===== src/rtl/reg_write_arbiter_pkg.sv =====
// Shared types and helpers for the round-robin register write arbiter.
package arb_pkg;

  typedef enum logic {IDLE, HOLD} arb_state_t;

  function automatic int rr_idx_w(input int n);
    return (n > 1) ? $clog2(n) : 1;
  endfunction

endpackage


===== src/rtl/reg_write_arbiter_if.sv =====
// Requester-side bus of the arbiter: requests, locks, data, grants and register view.
interface reg_write_arbiter_if #(
  parameter int NREQ  = 4,
  parameter int WIDTH = 8
);
  import arb_pkg::*;

  logic [NREQ-1:0]           req;
  logic [NREQ-1:0]           lock;
  logic [NREQ*WIDTH-1:0]     wdata;
  logic [NREQ-1:0]           gnt;
  logic [WIDTH-1:0]          q;
  logic [WIDTH-1:0]          qn;
  logic [rr_idx_w(NREQ)-1:0] owner;
  logic                      owner_valid;

  modport master (
    output req, lock, wdata,
    input  gnt, q, qn, owner, owner_valid
  );

  modport slave (
    input  req, lock, wdata,
    output gnt, q, qn, owner, owner_valid
  );

endinterface


===== src/rtl/reg_write_arbiter_rr_pick.sv =====
// Combinational round-robin search: first set request at or after ptr, wrapping to 0.
module rr_pick
  import arb_pkg::*;
#(
  parameter int N = 4
) (
  input  logic [N-1:0]           req,
  input  logic [rr_idx_w(N)-1:0] ptr,
  output logic                   valid,
  output logic [rr_idx_w(N)-1:0] idx
);
  localparam int IW = rr_idx_w(N);

  int pos;

  // Scan from the farthest candidate back to ptr so the nearest hit is assigned last.
  always_comb begin
    valid = 1'b0;
    idx   = '0;
    pos   = 0;
    for (int i = N - 1; i >= 0; i--) begin
      pos = int'(ptr) + i;
      if (pos >= N) pos = pos - N;
      if (req[pos]) begin
        valid = 1'b1;
        idx   = IW'(pos);
      end
    end
  end

endmodule


===== src/rtl/reg_write_arbiter.sv =====
// Round-robin arbiter owning one shared WIDTH-bit register, with bounded multi-cycle locks.
//   state | meaning
//   IDLE  | arbitrate among req from ptr each cycle; winner writes q
//   HOLD  | owner has exclusive access; others stall until release or timeout
module reg_write_arbiter
  import arb_pkg::*;
#(
  parameter int NREQ     = 4,
  parameter int WIDTH    = 8,
  parameter int MAX_HOLD = 8
) (
  input logic              clk,
  input logic              rst,
  reg_write_arbiter_if.slave bus
);
  localparam int IW = rr_idx_w(NREQ);
  localparam int HW = rr_idx_w(MAX_HOLD);

  arb_state_t        state, state_nxt;
  logic [IW-1:0]     ptr, ptr_nxt;
  logic [IW-1:0]     owner, owner_nxt;
  logic [HW-1:0]     hold_left, hold_left_nxt;
  logic [IW-1:0]     pick_idx, sel;
  logic              pick_valid;
  logic              wr_en;
  logic [NREQ-1:0]   gnt;
  logic [WIDTH-1:0]  wsel;
  logic [WIDTH-1:0]  q_r, qn_r;

  rr_pick #(.N(NREQ)) u_pick (
    .req   (bus.req),
    .ptr   (ptr),
    .valid (pick_valid),
    .idx   (pick_idx)
  );

  always_comb begin
    state_nxt     = state;
    ptr_nxt       = ptr;
    owner_nxt     = owner;
    hold_left_nxt = hold_left;
    gnt           = '0;
    wr_en         = 1'b0;
    sel           = owner;
    case (state)
      IDLE: begin
        sel = pick_idx;
        if (pick_valid) begin
          gnt[pick_idx] = 1'b1;
          wr_en         = 1'b1;
          ptr_nxt       = (pick_idx == IW'(NREQ - 1)) ? '0 : pick_idx + IW'(1);
          if (bus.lock[pick_idx]) begin
            state_nxt     = HOLD;
            owner_nxt     = pick_idx;
            hold_left_nxt = HW'(MAX_HOLD - 1);
          end
        end
      end
      HOLD: begin
        gnt[owner] = bus.req[owner];
        wr_en      = bus.req[owner];
        if (bus.req[owner]) hold_left_nxt = hold_left - HW'(1);
        // hold_left reaching zero marks the final write of this lock
        if (!bus.req[owner] || !bus.lock[owner] || hold_left == '0) begin
          state_nxt     = IDLE;
          hold_left_nxt = '0;
        end
      end
      default: state_nxt = IDLE;
    endcase
  end

  assign wsel = bus.wdata[sel*WIDTH +: WIDTH];

  always_ff @(posedge clk) begin
    if (rst) begin
      state     <= IDLE;
      ptr       <= '0;
      owner     <= '0;
      hold_left <= '0;
      q_r       <= '0;
      qn_r      <= '1;
    end else begin
      state     <= state_nxt;
      ptr       <= ptr_nxt;
      owner     <= owner_nxt;
      hold_left <= hold_left_nxt;
      if (wr_en) begin
        q_r  <= wsel;
        qn_r <= ~wsel;
      end
    end
  end

  // No writes can land while reset is held, so grants are suppressed too.
  assign bus.gnt         = rst ? '0 : gnt;
  assign bus.q           = q_r;
  assign bus.qn          = qn_r;
  assign bus.owner       = owner;
  assign bus.owner_valid = (state == HOLD);

  gnt_onehot: assert property (@(posedge clk) disable iff (rst) $onehot0(bus.gnt));

endmodule

===== src/flat_wrapper.sv =====
// flat-port wrapper written by rule: the top's interface ports become plain ports
module reg_write_arbiter_flat import arb_pkg::*;
#(
  parameter int NREQ     = 4,
  parameter int WIDTH    = 8,
  parameter int MAX_HOLD = 8
)
  (clk, rst, bus_req, bus_lock, bus_wdata, bus_gnt, bus_q, bus_qn, bus_owner, bus_owner_valid);
  reg_write_arbiter_if #(.NREQ(NREQ), .WIDTH(WIDTH)) bus_i ();
  input logic clk;
  input logic rst;
  input wire logic [$bits(bus_i.req)-1:0] bus_req;
  input wire logic [$bits(bus_i.lock)-1:0] bus_lock;
  input wire logic [$bits(bus_i.wdata)-1:0] bus_wdata;
  output wire logic [$bits(bus_i.gnt)-1:0] bus_gnt;
  output wire logic [$bits(bus_i.q)-1:0] bus_q;
  output wire logic [$bits(bus_i.qn)-1:0] bus_qn;
  output wire logic [$bits(bus_i.owner)-1:0] bus_owner;
  output wire logic [$bits(bus_i.owner_valid)-1:0] bus_owner_valid;
  assign bus_i.req = bus_req;
  assign bus_i.lock = bus_lock;
  assign bus_i.wdata = bus_wdata;
  assign bus_gnt = bus_i.gnt;
  assign bus_q = bus_i.q;
  assign bus_qn = bus_i.qn;
  assign bus_owner = bus_i.owner;
  assign bus_owner_valid = bus_i.owner_valid;
  reg_write_arbiter #(.NREQ(NREQ), .WIDTH(WIDTH), .MAX_HOLD(MAX_HOLD)) u_core (.clk(clk), .rst(rst), .bus(bus_i));
endmodule

===== config.mk =====
export PLATFORM = asap7
export DESIGN_NAME = reg_write_arbiter_flat
export DESIGN_NICKNAME = d
export VERILOG_FILES = /design/src/rtl/reg_write_arbiter_pkg.sv /design/src/rtl/reg_write_arbiter_if.sv /design/src/rtl/reg_write_arbiter_rr_pick.sv /design/src/rtl/reg_write_arbiter.sv /design/src/flat_wrapper.sv
export SDC_FILE = /design/constraint.sdc
export NUM_CORES = 1
export LEC_CHECK = 0
export ABC_AREA = 1
export BUFFER_PORTS_ARGS = -buffer_cell BUFx2_ASAP7_75t_R
export CORE_ASPECT_RATIO = 0.5
export CORE_MARGIN = 1.5
export CORE_UTILIZATION = 52
export CORNER = BC
export CTS_CLUSTER_DIAMETER = 20
export CTS_CLUSTER_SIZE = 8
export DETAILED_ROUTE_END_ITERATION = 16
export PLACE_DENSITY = 0.82
export SYNTH_ARGS = -nofsm -noshare
export SYNTH_HDL_FRONTEND = slang
export SYNTH_HIERARCHICAL = 1
export SYNTH_MINIMUM_KEEP_SIZE = 0
export SYNTH_SLANG_ARGS = --single-unit

===== constraint.sdc =====
# times in ps, capacitances in fF
create_clock -name clk -period 280 [get_ports clk]
set_clock_uncertainty 15 [all_clocks]
set_input_delay 56 -clock clk [delete_from_list [all_inputs] [get_ports clk]]
set_output_delay 56 -clock clk [all_outputs]
set_load 2 [all_outputs]

==> summary.md, run 1 <==
| Metric | Value |
|---|---|
| Post-CTS Hold Buffers | 0 |
| Final Setup Violations | 26 |
| Largest delay share family, worst path | simple AND/OR/NAND/NOR gates |
| Seq/Total Area, Yosys | 16.1% |
| Slew Limit Fails | 0 |
| Outcome | finished with violations |
| Yosys warning total | 34 |
| Clk Latency, worst-skew pair | between 40 and 50 ps |
| Yosys reg bits | 24 |
| Synth Net Count | approximately 450 |
| Final Hold Fails | 0 |
| Post-synthesis cell type count | 29 |
| Share of layout cells above drive strength 1 | a little over a third |
| Final Core Density | 68.3% |
| Worst-case reg-to-reg path depth | 18 |
| Post-Syn Instances | 404 |
| RD Place Congestion | 0.568 |
| I/O Pins | 65 |
| # fillers | between 400 and 500 |
| Worst-Margin Slew | 96.5 ps |
| Critical path required time | about 210 ps |
| Die area | 151 um^2 |
| Vias in the first global route | 3512 |
| Setup_tns | -825 ps |
| FMAX | 3020 MHz |
| Remaining Overflow, GRT | 0 |
| Num rows | 23 |
| Design area | 54.8 um^2 |
| DIE HEIGHT | 9.47 um |
| Final worst slack | -51.6 ps |
| Hold WC Path Type | input port to flip-flop |
| Syn avg cell area | 0.108 um^2 |
| Port-buffer cells | 64 |
| Minimum clock period | 332 ps |
| WP data arrival | around 260 ps |
| Tcrit/Tclk final | 118% |
| Layout Nets | 555 |
| Area grow syn2layout | 26.0% |
| Most common library cell in the layout ignoring fill and taps | AOI21x1 |
| IR Drop Worst-Case VDD | 0.0147 V |
| Buf/Inv on CP | 4 |
| Hold Crit Depth | 3 |
| Core Footprint | 80.1 um^2 |
| Critical path's largest stage delay | 43 ps |
| Critical-path cell list | INVx3, BUFx6f, NAND2x2, OAI21x1, BUFx3, OR5x1, AND2x6, AO32x1, AND2x2, BUFx3 |
| Slowest CP cell | DFFHQNx1 |
| Hold path endpoint | u_core/bus.qn[7] |
| CTS H-Tree Depth | 1 |
| Via count | 3772 |
| Clk buf depth | 2 |
| Post-Place Setup Slack | -26.2 ps |
| Total power | roughly 2.3 mW |
| Die width | 15.9 um |
| Failing checks | setup timing |
| Largest net degree at the start of global routing | 21 |
| CTS sink cnt | 24 |
| DR vias/cell | 6.77 |
| Routed wire length | 991 um |
| Total GRT Usage | 8.03% |
| Worst relative slew slack | 69.8% |
| Setup CP Type | flip-flop to primary output |
| ANT nets after route | 0 |
| Reg2reg end | u_core/bus.owner_valid |
| Most frequent cells in the layout | AOI21x1, INVx1, OAI21x1 |
| Pwr dens | ~42000 mW/mm^2 |
| # DRC | 0 |
| LEAKAGE | 34.7 nW |
| DRC marker count from the first detailed-route iteration | 53 |
| Startpoint Class | flip-flop |
| Dpl cell area | between 50 and 60 um^2 |
| CTS tree | done |
| ANT cells | 0 |
| Reg clk slew, reported paths | 20 ps |
| Cell Area, Synth | around 43 um^2 |
| R2R Setup Slk | -33 ps |
| Max Fanout on Critical Path | 7 |
| First-pass GRT wire length | 1610 um |
| Reg2reg start | u_core/ptr[0] |
| Crit path top cell by count | BUFx3 |
| Clock buffer count from CTS | 3 |
| DRT Pass-1 Iters | 2 |
| CP Capture Type | primary output |
| Max-cap violations | 0 |
| WL/cell | around 1.8 um |
| Hold Startpoint | rst |
| Clk root buf | BUFx4 |
| Detailed placer's ending HPWL | 776 um |
| Initial Util | 54.2% |
| RSZ-0062 raised after global routing | true |
## cell usage after synthesis, drive strengths merged
cell type / n / share of area (%)
AND2: 10 / 2.2
AND4: 1 / 0.23
OR5: 1 / 0.27
OAI21: 63 / 17
BUF: 23 / 6.4
INV: 79 / 8.2
NAND2: 70 / 15
AOI21: 83 / 22
AO32: 2 / 0.54
NOR2: 32 / 7.1
XNOR2: 2 / 0.77
AND3: 2 / 0.40
DFFHQN: 24 / 16
OA21: 5 / 1.2
XOR2: 1 / 0.40
NAND3: 3 / 1.1
AO21: 3 / 0.60
## routing by layer
layer,GRT usage (%),vias to the layer above,wire (um)
M1,-,1492,-
M4,1.48,54,81
M2,17.6,1999,370
M6,0,0,0
M7,0,-,0
M5,2.27,0,45
M3,17.2,227,493
## metrics by stage
step                instances  hold slack, ps
detailed placement        539            31.7
global route              557            28.3
global placement          539            31.3
floorplan                 404            35.3
finish                    557            28.0
CTS                       554            26.8
## cell type report
type	count	area [um^2]	area share, %
flip-flops and latches	24	7.00	12.8
clock buffers	3	0.306	0.559
multi-input cells	279	30.9	56.4
inverters	79	3.70	6.76
repair buffers	126	11.5	21.1
well taps	46	1.34	2.45
## worst min-delay path: stages
cell	delay, ps
BUFx2	11
INVx1	20
OAI21x1	9
## where the power goes
| group | switching, mW | internal [mW] | total, mW |
|---|---|---|---|
| clock | 0.0401 | 0.0261 | 0.0661 |
| combinational | 1.10 | 0.884 | 1.98 |
| sequential | 0.0362 | 0.221 | 0.257 |
| total | 1.17 | 1.13 | 2.31 |
## cells by family (layout without fill, tap and decap cells)
logic type / count (synthesis) / in the layout / share of synthesized area, %
AOI/OAI and AO/OA: 156 / 156 / 41.5
and+or+nand+nor: 119 / 120 / 26.6
buffers and inverters: 102 / 208 / 14.6
DFF: 24 / 24 / 16.1
xor gates and xnor gates: 3 / 3 / 1.17
## flip-flops by register name (all words and copies together), names as in the netlist
signal and count:
u_core/hold_left 3, u_core/ptr 2, u_core/bus.owner 2, u_core/bus.qn 8, u_core/bus.q 8, u_core/bus.owner_valid 1
## worst max-delay path by stage
stage | from | endpoint | slack [ps] | cells past startpoint
floorplan | u_core/ptr[0] | u_core/bus.qn[0] | -3 | 17
global placement | bus_req[1] | bus_gnt[1] | -23 | 13
detailed placement | bus_req[3] | bus_gnt[1] | -26 | 13
CTS | u_core/ptr[0] | bus_gnt[0] | -51 | 12
global route | u_core/ptr[0] | bus_gnt[1] | -60 | 12
finish | u_core/ptr[0] | bus_gnt[0] | -52 | 10
## repair_timing
action / in CTS / in global routing
setup endpoints to repair: 26 / 26
pin swaps: 33 / 32
setup buffers: 11 / 2
gates cloned: 1 / 2
resized for setup: 24 / 10
Power figures use the tool's default switching activity.
==> inputs of run 2 (changes only) <==
Settings changed: CELL_PAD_IN_SITES_DETAIL_PLACEMENT set to 1, CELL_PAD_IN_SITES_GLOBAL_PLACEMENT set to 2, CORE_UTILIZATION 52 to 31, PLACE_DENSITY 0.82 to 0.8.
==> summary.md, run 2 (same netlist as run 1, synthesis figures left out) <==
| Metric | Value |
|---|---|
| Outcome | finished with violations |
| Failing checks | setup timing |
| RSZ-0062 raised after global routing | true |
| DIE HEIGHT | 11.4 um |
| Hold WC Path Type | input port to flip-flop |
| Setup_tns | -776 ps |
| CTS H-Tree Depth | 1 |
| Startpoint Class | flip-flop |
| CTS tree | done |
| ANT nets after route | 0 |
| Tcrit/Tclk final | 120% |
| Slowest CP cell | DFFHQNx1 |
| Clock buffer count from CTS | 3 |
| RD Place Congestion | 0.536 |
| WP data arrival | 266 ps |
| CP Capture Type | primary output |
| Remaining Overflow, GRT | 0 |
| Final Hold Fails | 0 |
| Max-cap violations | 0 |
| Max Fanout on Critical Path | 6 |
| Critical-path cell list | INVx3, BUFx6f, NAND2x2, OAI21x1, BUFx3, OR5x1, AND2x6, AO32x1, AND2x2, BUFx3 |
| Minimum clock period | 337 ps |
| Share of layout cells above drive strength 1 | between 30% and 40% |
| Initial Util | 32.2% |
| Buf/Inv on CP | 4 |
| Area grow syn2layout | 24.3% |
| Critical path's largest stage delay | 49 ps |
| Hold slack | between 20 and 30 ps |
| Worst relative slew slack | between 70% and 80% |
| NetSw | ~1.2 mW |
| DRT M2 WL | between 400 and 500 um |
| Port-buffer cells | 64 |
| LEAKAGE | 33.4 nW |
| DR WL M4 | 54 um |
| DRT Pass-1 Iters | 3 |
| Setup CP Type | flip-flop to primary output |
| Die width | 19.7 um |
| Final worst slack | -56.7 ps |
| Comb power frac | a little under nine tenths |
| Worst-Margin Slew | 84.0 ps |
| Switching share of power | a little over half |
| Post-Place Setup Slack | -27.1 ps |
| Register share of total power | about 12% |
| Crit path top cell by count | BUFx3 |
| Via count | between 3000 and 4000 |
| # DRC | 0 |
| Total GRT Usage | 6.11% |
| Final Core Density | between 30% and 40% |
| Routed wire length | 1110 um |
| Clk root buf | BUFx4 |
| Num rows | 30 |
| Final Setup Violations | 26 |
| DRC marker count from the first detailed-route iteration | 64 |
| Internal power | a little over 1 mW |
| Clk buf depth | 2 |
| IR Drop Worst-Case VDD | 0.0110 V |
| Critical path required time | 209 ps |
| Clock share of power | approximately 3.0% |
| Most common library cell in the layout ignoring fill and taps | AOI21x1 |
| DR vias/cell | 6.30 |
| Vias in the first global route | about 3700 |
| Detailed placer's ending HPWL | 902 um |
| Largest delay share family, worst path | simple AND/OR/NAND/NOR gates |
| CTS sink cnt | 24 |
| M3 WL | approximately 530 um |
| Reg clk slew, reported paths | 19 ps |
| FMAX | 2970 MHz |
| Most frequent cells in the layout | AOI21x1, INVx1, OAI21x1 |
| Slew Limit Fails | 0 |
| I/O Pins | 65 |
| Die area | 225 um^2 |
| First-pass GRT wire length | 1780 um |
| Core Footprint | 135 um^2 |
| Clk Latency, worst-skew pair | 40 ps |
| WL/cell | 1.97 um |
| Pwr dens | 40600 mW/mm^2 |
| Largest net degree at the start of global routing | 21 |
| ANT cells | 0 |
| Layout Nets | 549 |
[run 2: final timing paths]
check | startpoint | slack (ps) | cells past startpoint | endpoint
worst max-delay path | u_core/ptr[0] | -57 | 10 | bus_gnt[0]
worst max register to register | u_core/ptr[0] | -31 | 18 | u_core/bus.qn[0]
worst min register to register | u_core/bus.qn[7] | 33 | 3 | u_core/bus.qn[7]
worst min-delay path | rst | 29 | 3 | u_core/bus.qn[7]
[run 2: tightest hold or removal path, stage by stage]
cell     delay (ps)
BUFx2            11
INVx1            20
OAI21x1           9
[run 2: cell type report]
| cell class | count | area (um^2) |
|---|---|---|
| inverter | 79 | 3.69 |
| timing repair inverter | 1 | 0.0583 |
| sequential | 24 | 7.00 |
| tap | 60 | 1.75 |
| fill | 933 | 81.1 |
| clock buffer | 3 | 0.306 |
| multi-input combinational | 279 | 30.8 |
| timing repair buffer | 119 | 10.5 |
[run 2: power by group through the flow]
stage / logic [mW] / registers [mW] / clock network [mW]
3_5_place_dp: 1.80 / 0.259 / 0
5_1_grt: 1.96 / 0.258 / 0.0705
4_1_cts: 1.86 / 0.255 / 0.0663
2_1_floorplan: 1.47 / 0.244 / 0
3_3_place_gp: 1.79 / 0.258 / 0
6_report: 1.88 / 0.255 / 0.0651
[run 2: metrics by stage]
step / total power [mW] / instances / cell area, um^2
3_3_place_gp: 2.05 / 555 / 52.6
3_5_place_dp: 2.06 / 555 / 52.6
4_1_cts: 2.18 / 561 / 53.7
2_1_floorplan: 1.71 / 404 / 44.2
5_1_grt: 2.29 / 565 / 54.0
6_report: 2.20 / 565 / 54.0
[run 2: metal layers]
| layer | vias up | GRT usage [%] | share of wire (%) |
|---|---|---|---|
| M7 | - | 0 | 0 |
| M6 | 0 | 0 | 0 |
| M5 | 0 | 1.48 | 4.2 |
| M4 | 48 | 1.39 | 4.9 |
| M3 | 107 | 13.0 | 48 |
| M2 | 1925 | 13.6 | 43 |
| M1 | 1481 | - | - |
[run 2: what timing repair did]
item / in CTS / in global routing
pin swaps: 16 / 5
setup endpoints to repair: 26 / 26
setup buffers: 2 / 3
hold buffers: 0 / 0
gates cloned: 1 / 2
gates resized for setup: 20 / 2
==> inputs of run 3 (changes only) <==
Settings changed: PLACE_DENSITY 0.8 to unset, PLACE_DENSITY_LB_ADDON set to 0.2.
==> summary.md, run 3 (same netlist as run 1, synthesis figures left out) <==
| Metric | Value |
|---|---|
| Detailed placer's ending HPWL | roughly 890 um |
| Hold path endpoint | u_core/bus.qn[7] |
| Hold Startpoint | rst |
| Minimum clock period | 342 ps |
| Largest net degree at the start of global routing | 21 |
| Crit path top cell by count | NAND2x1 |
| # fillers | 926 |
| Max Fanout on Critical Path | 6 |
| Max-cap violations | 0 |
| FMAX | 2920 MHz |
| Largest delay share family, worst path | simple AND/OR/NAND/NOR gates |
| Reg area | 7.00 um^2 |
| Total GRT Usage | 6.16% |
| Layout Nets | 546 |
| Hold WC Path Type | input port to flip-flop |
| DRC marker count from the first detailed-route iteration | 23 |
| # DRC | 0 |
| Post-CTS Hold Buffers | 0 |
| Reg2reg end | u_core/bus.qn[7] |
| Most common library cell in the layout ignoring fill and taps | AOI21x1 |
| Die width | 19.7 um |
| I/O Pins | 65 |
| Via count | between 3000 and 4000 |
| Outcome | finished with violations |
| LEAKAGE | roughly 34 nW |
| Finished Layout Cells | 562 |
| Area of the multi-input gates | 30.7 um^2 |
| RSZ-0062 raised after global routing | true |
| WL/cell | 1.98 um |
| Buf/Inv on CP | 3 |
| Worst-Margin Slew | between 90 and 100 ps |
| Placed insts | 550 |
| Final Hold Fails | 0 |
| RD Place Congestion | 0.553 |
| ANT nets after route | 0 |
| DR vias/cell | 6.30 |
| Reg clk slew, reported paths | 19 ps |
| Tcrit/Tclk final | 122% |
| Remaining Overflow, GRT | 0 |
| Area grow syn2layout | 24.6% |
| Share of layout cells above drive strength 1 | 33.3% |
| Vias in the first global route | 3540 |
| Slew Limit Fails | 0 |
| Critical path required time | 209 ps |
| Num rows | 30 |
| DIE HEIGHT | 11.4 um |
| Top Layer Used | M5 |
| Clk root buf | BUFx4 |
| Setup CP Type | flip-flop to primary output |
| DRT M2 WL | 507 um |
| Pwr dens | 41100 mW/mm^2 |
| Core Footprint | 135 um^2 |
| Hold Crit Depth | 3 |
| First-pass GRT wire length | ~1800 um |
| Reg2reg start | u_core/ptr[0] |
| Initial Util | 32.2% |
| Worst relative slew slack | 69.7% |
| Failing checks | setup timing |
| Slowest CP cell | DFFHQNx1 |
| IR Drop Worst-Case VDD | 0.0122 V |
| Final worst slack | -62.1 ps |
| CTS H-Tree Depth | 1 |
| DR WL M4 | around 60 um |
| Critical-path cell list | INVx3, BUFx6f, NAND2x2, OAI21x1, NAND2x1, NAND2x1, OAI21x1, NAND2x1, NAND2x2, NOR2x2, AND2x4, OA21x2, BUFx3 |
| CP Capture Type | primary output |
| Dpl cell area | approximately 52 um^2 |
| Worst-case reg-to-reg path depth | 19 |
| Critical path's largest stage delay | 49 ps |
| CTS sink cnt | 24 |
| Most frequent cells in the layout | AOI21x1, INVx1, OAI21x1 |
| WP data arrival | 271 ps |
| Startpoint Class | flip-flop |
| DRT Pass-1 Iters | 3 |
| Clock buffer count from CTS | 3 |
| Design area | 54.2 um^2 |
| Final Setup Violations | 26 |
| Die area | 225 um^2 |
| Routed wire length | ~1100 um |
| Port-buffer cells | between 60 and 70 |
| R2R Setup Slk | -45 ps |
| Clk buf depth | 2 |
| ANT cells | 0 |
| CTS tree | done |
| M3 WL | a little over 500 um |
| Clk Latency, worst-skew pair | between 40 and 50 ps |
## run 3: worst max path at each step
stage                        from               end  slack, ps  cells past startpoint
global route        u_core/ptr[0]        bus_gnt[2]        -73                     13
finish              u_core/ptr[0]        bus_gnt[2]        -62                     13
floorplan           u_core/ptr[0]  u_core/bus.qn[0]         -3                     17
detailed placement     bus_req[3]        bus_gnt[1]        -28                     13
global placement       bus_req[3]        bus_gnt[1]        -28                     13
CTS                 u_core/ptr[0]        bus_gnt[0]        -62                     13
## run 3: cell type report
class / count / share of cell area, %
multi-input combinational: 278 / 56.7
timing repair buffer: 117 / 19.8
sequential: 24 / 12.9
inverter: 79 / 6.75
tap: 60 / 3.23
clock buffer: 3 / 0.565
timing repair inverter: 1 / 0.108
## run 3: layer usage
layer  track usage (%)  up-vias
M1                   -     1472
M2                14.4     1919
M3                12.3      113
M4                1.63       38
M5                1.38        0
M6                   0        0
M7                   0        -
## run 3: worst min-delay path, delay by kind of cell
kind                   cells  cell delay [ps]
buffers and inverters      2               30
AOI/OAI and AO/OA          1                8
## run 3: through the flow
step	utilization [%]	TNS (ps)	setup WS (ps)	power [mW]	hold slack [ps]
after CTS	39.7	-796	-61.8	2.19	27.7
after detailed placement	38.8	-520	-27.9	2.06	31.6
final	40.1	-989	-62.1	2.23	27.5
after global placement	38.8	-499	-27.6	2.06	31.6
after floorplan	-	-22.9	-2.98	1.71	35.3
after global routing	40.1	-1299	-72.7	2.33	29.8
## run 3: what timing repair did
item                                    in CTS  in global routing
hold endpoints to repair                     0                  0
gates resized for setup                     11                  9
setup buffers                                6                  3
gates cloned                                 1                  2
endpoints found under the setup margin      26                 26
pin swaps                                   10                 31
## run 3: power by group
part / leakage [nW] / switching, mW / internal [mW] / total, mW
Combinational: 29.7 / 1.08 / 0.816 / 1.90
Clock: 0.228 / 0.0389 / 0.0260 / 0.0650
Sequential: 3.67 / 0.0439 / 0.221 / 0.265
Total: 33.6 / 1.16 / 1.06 / 2.23
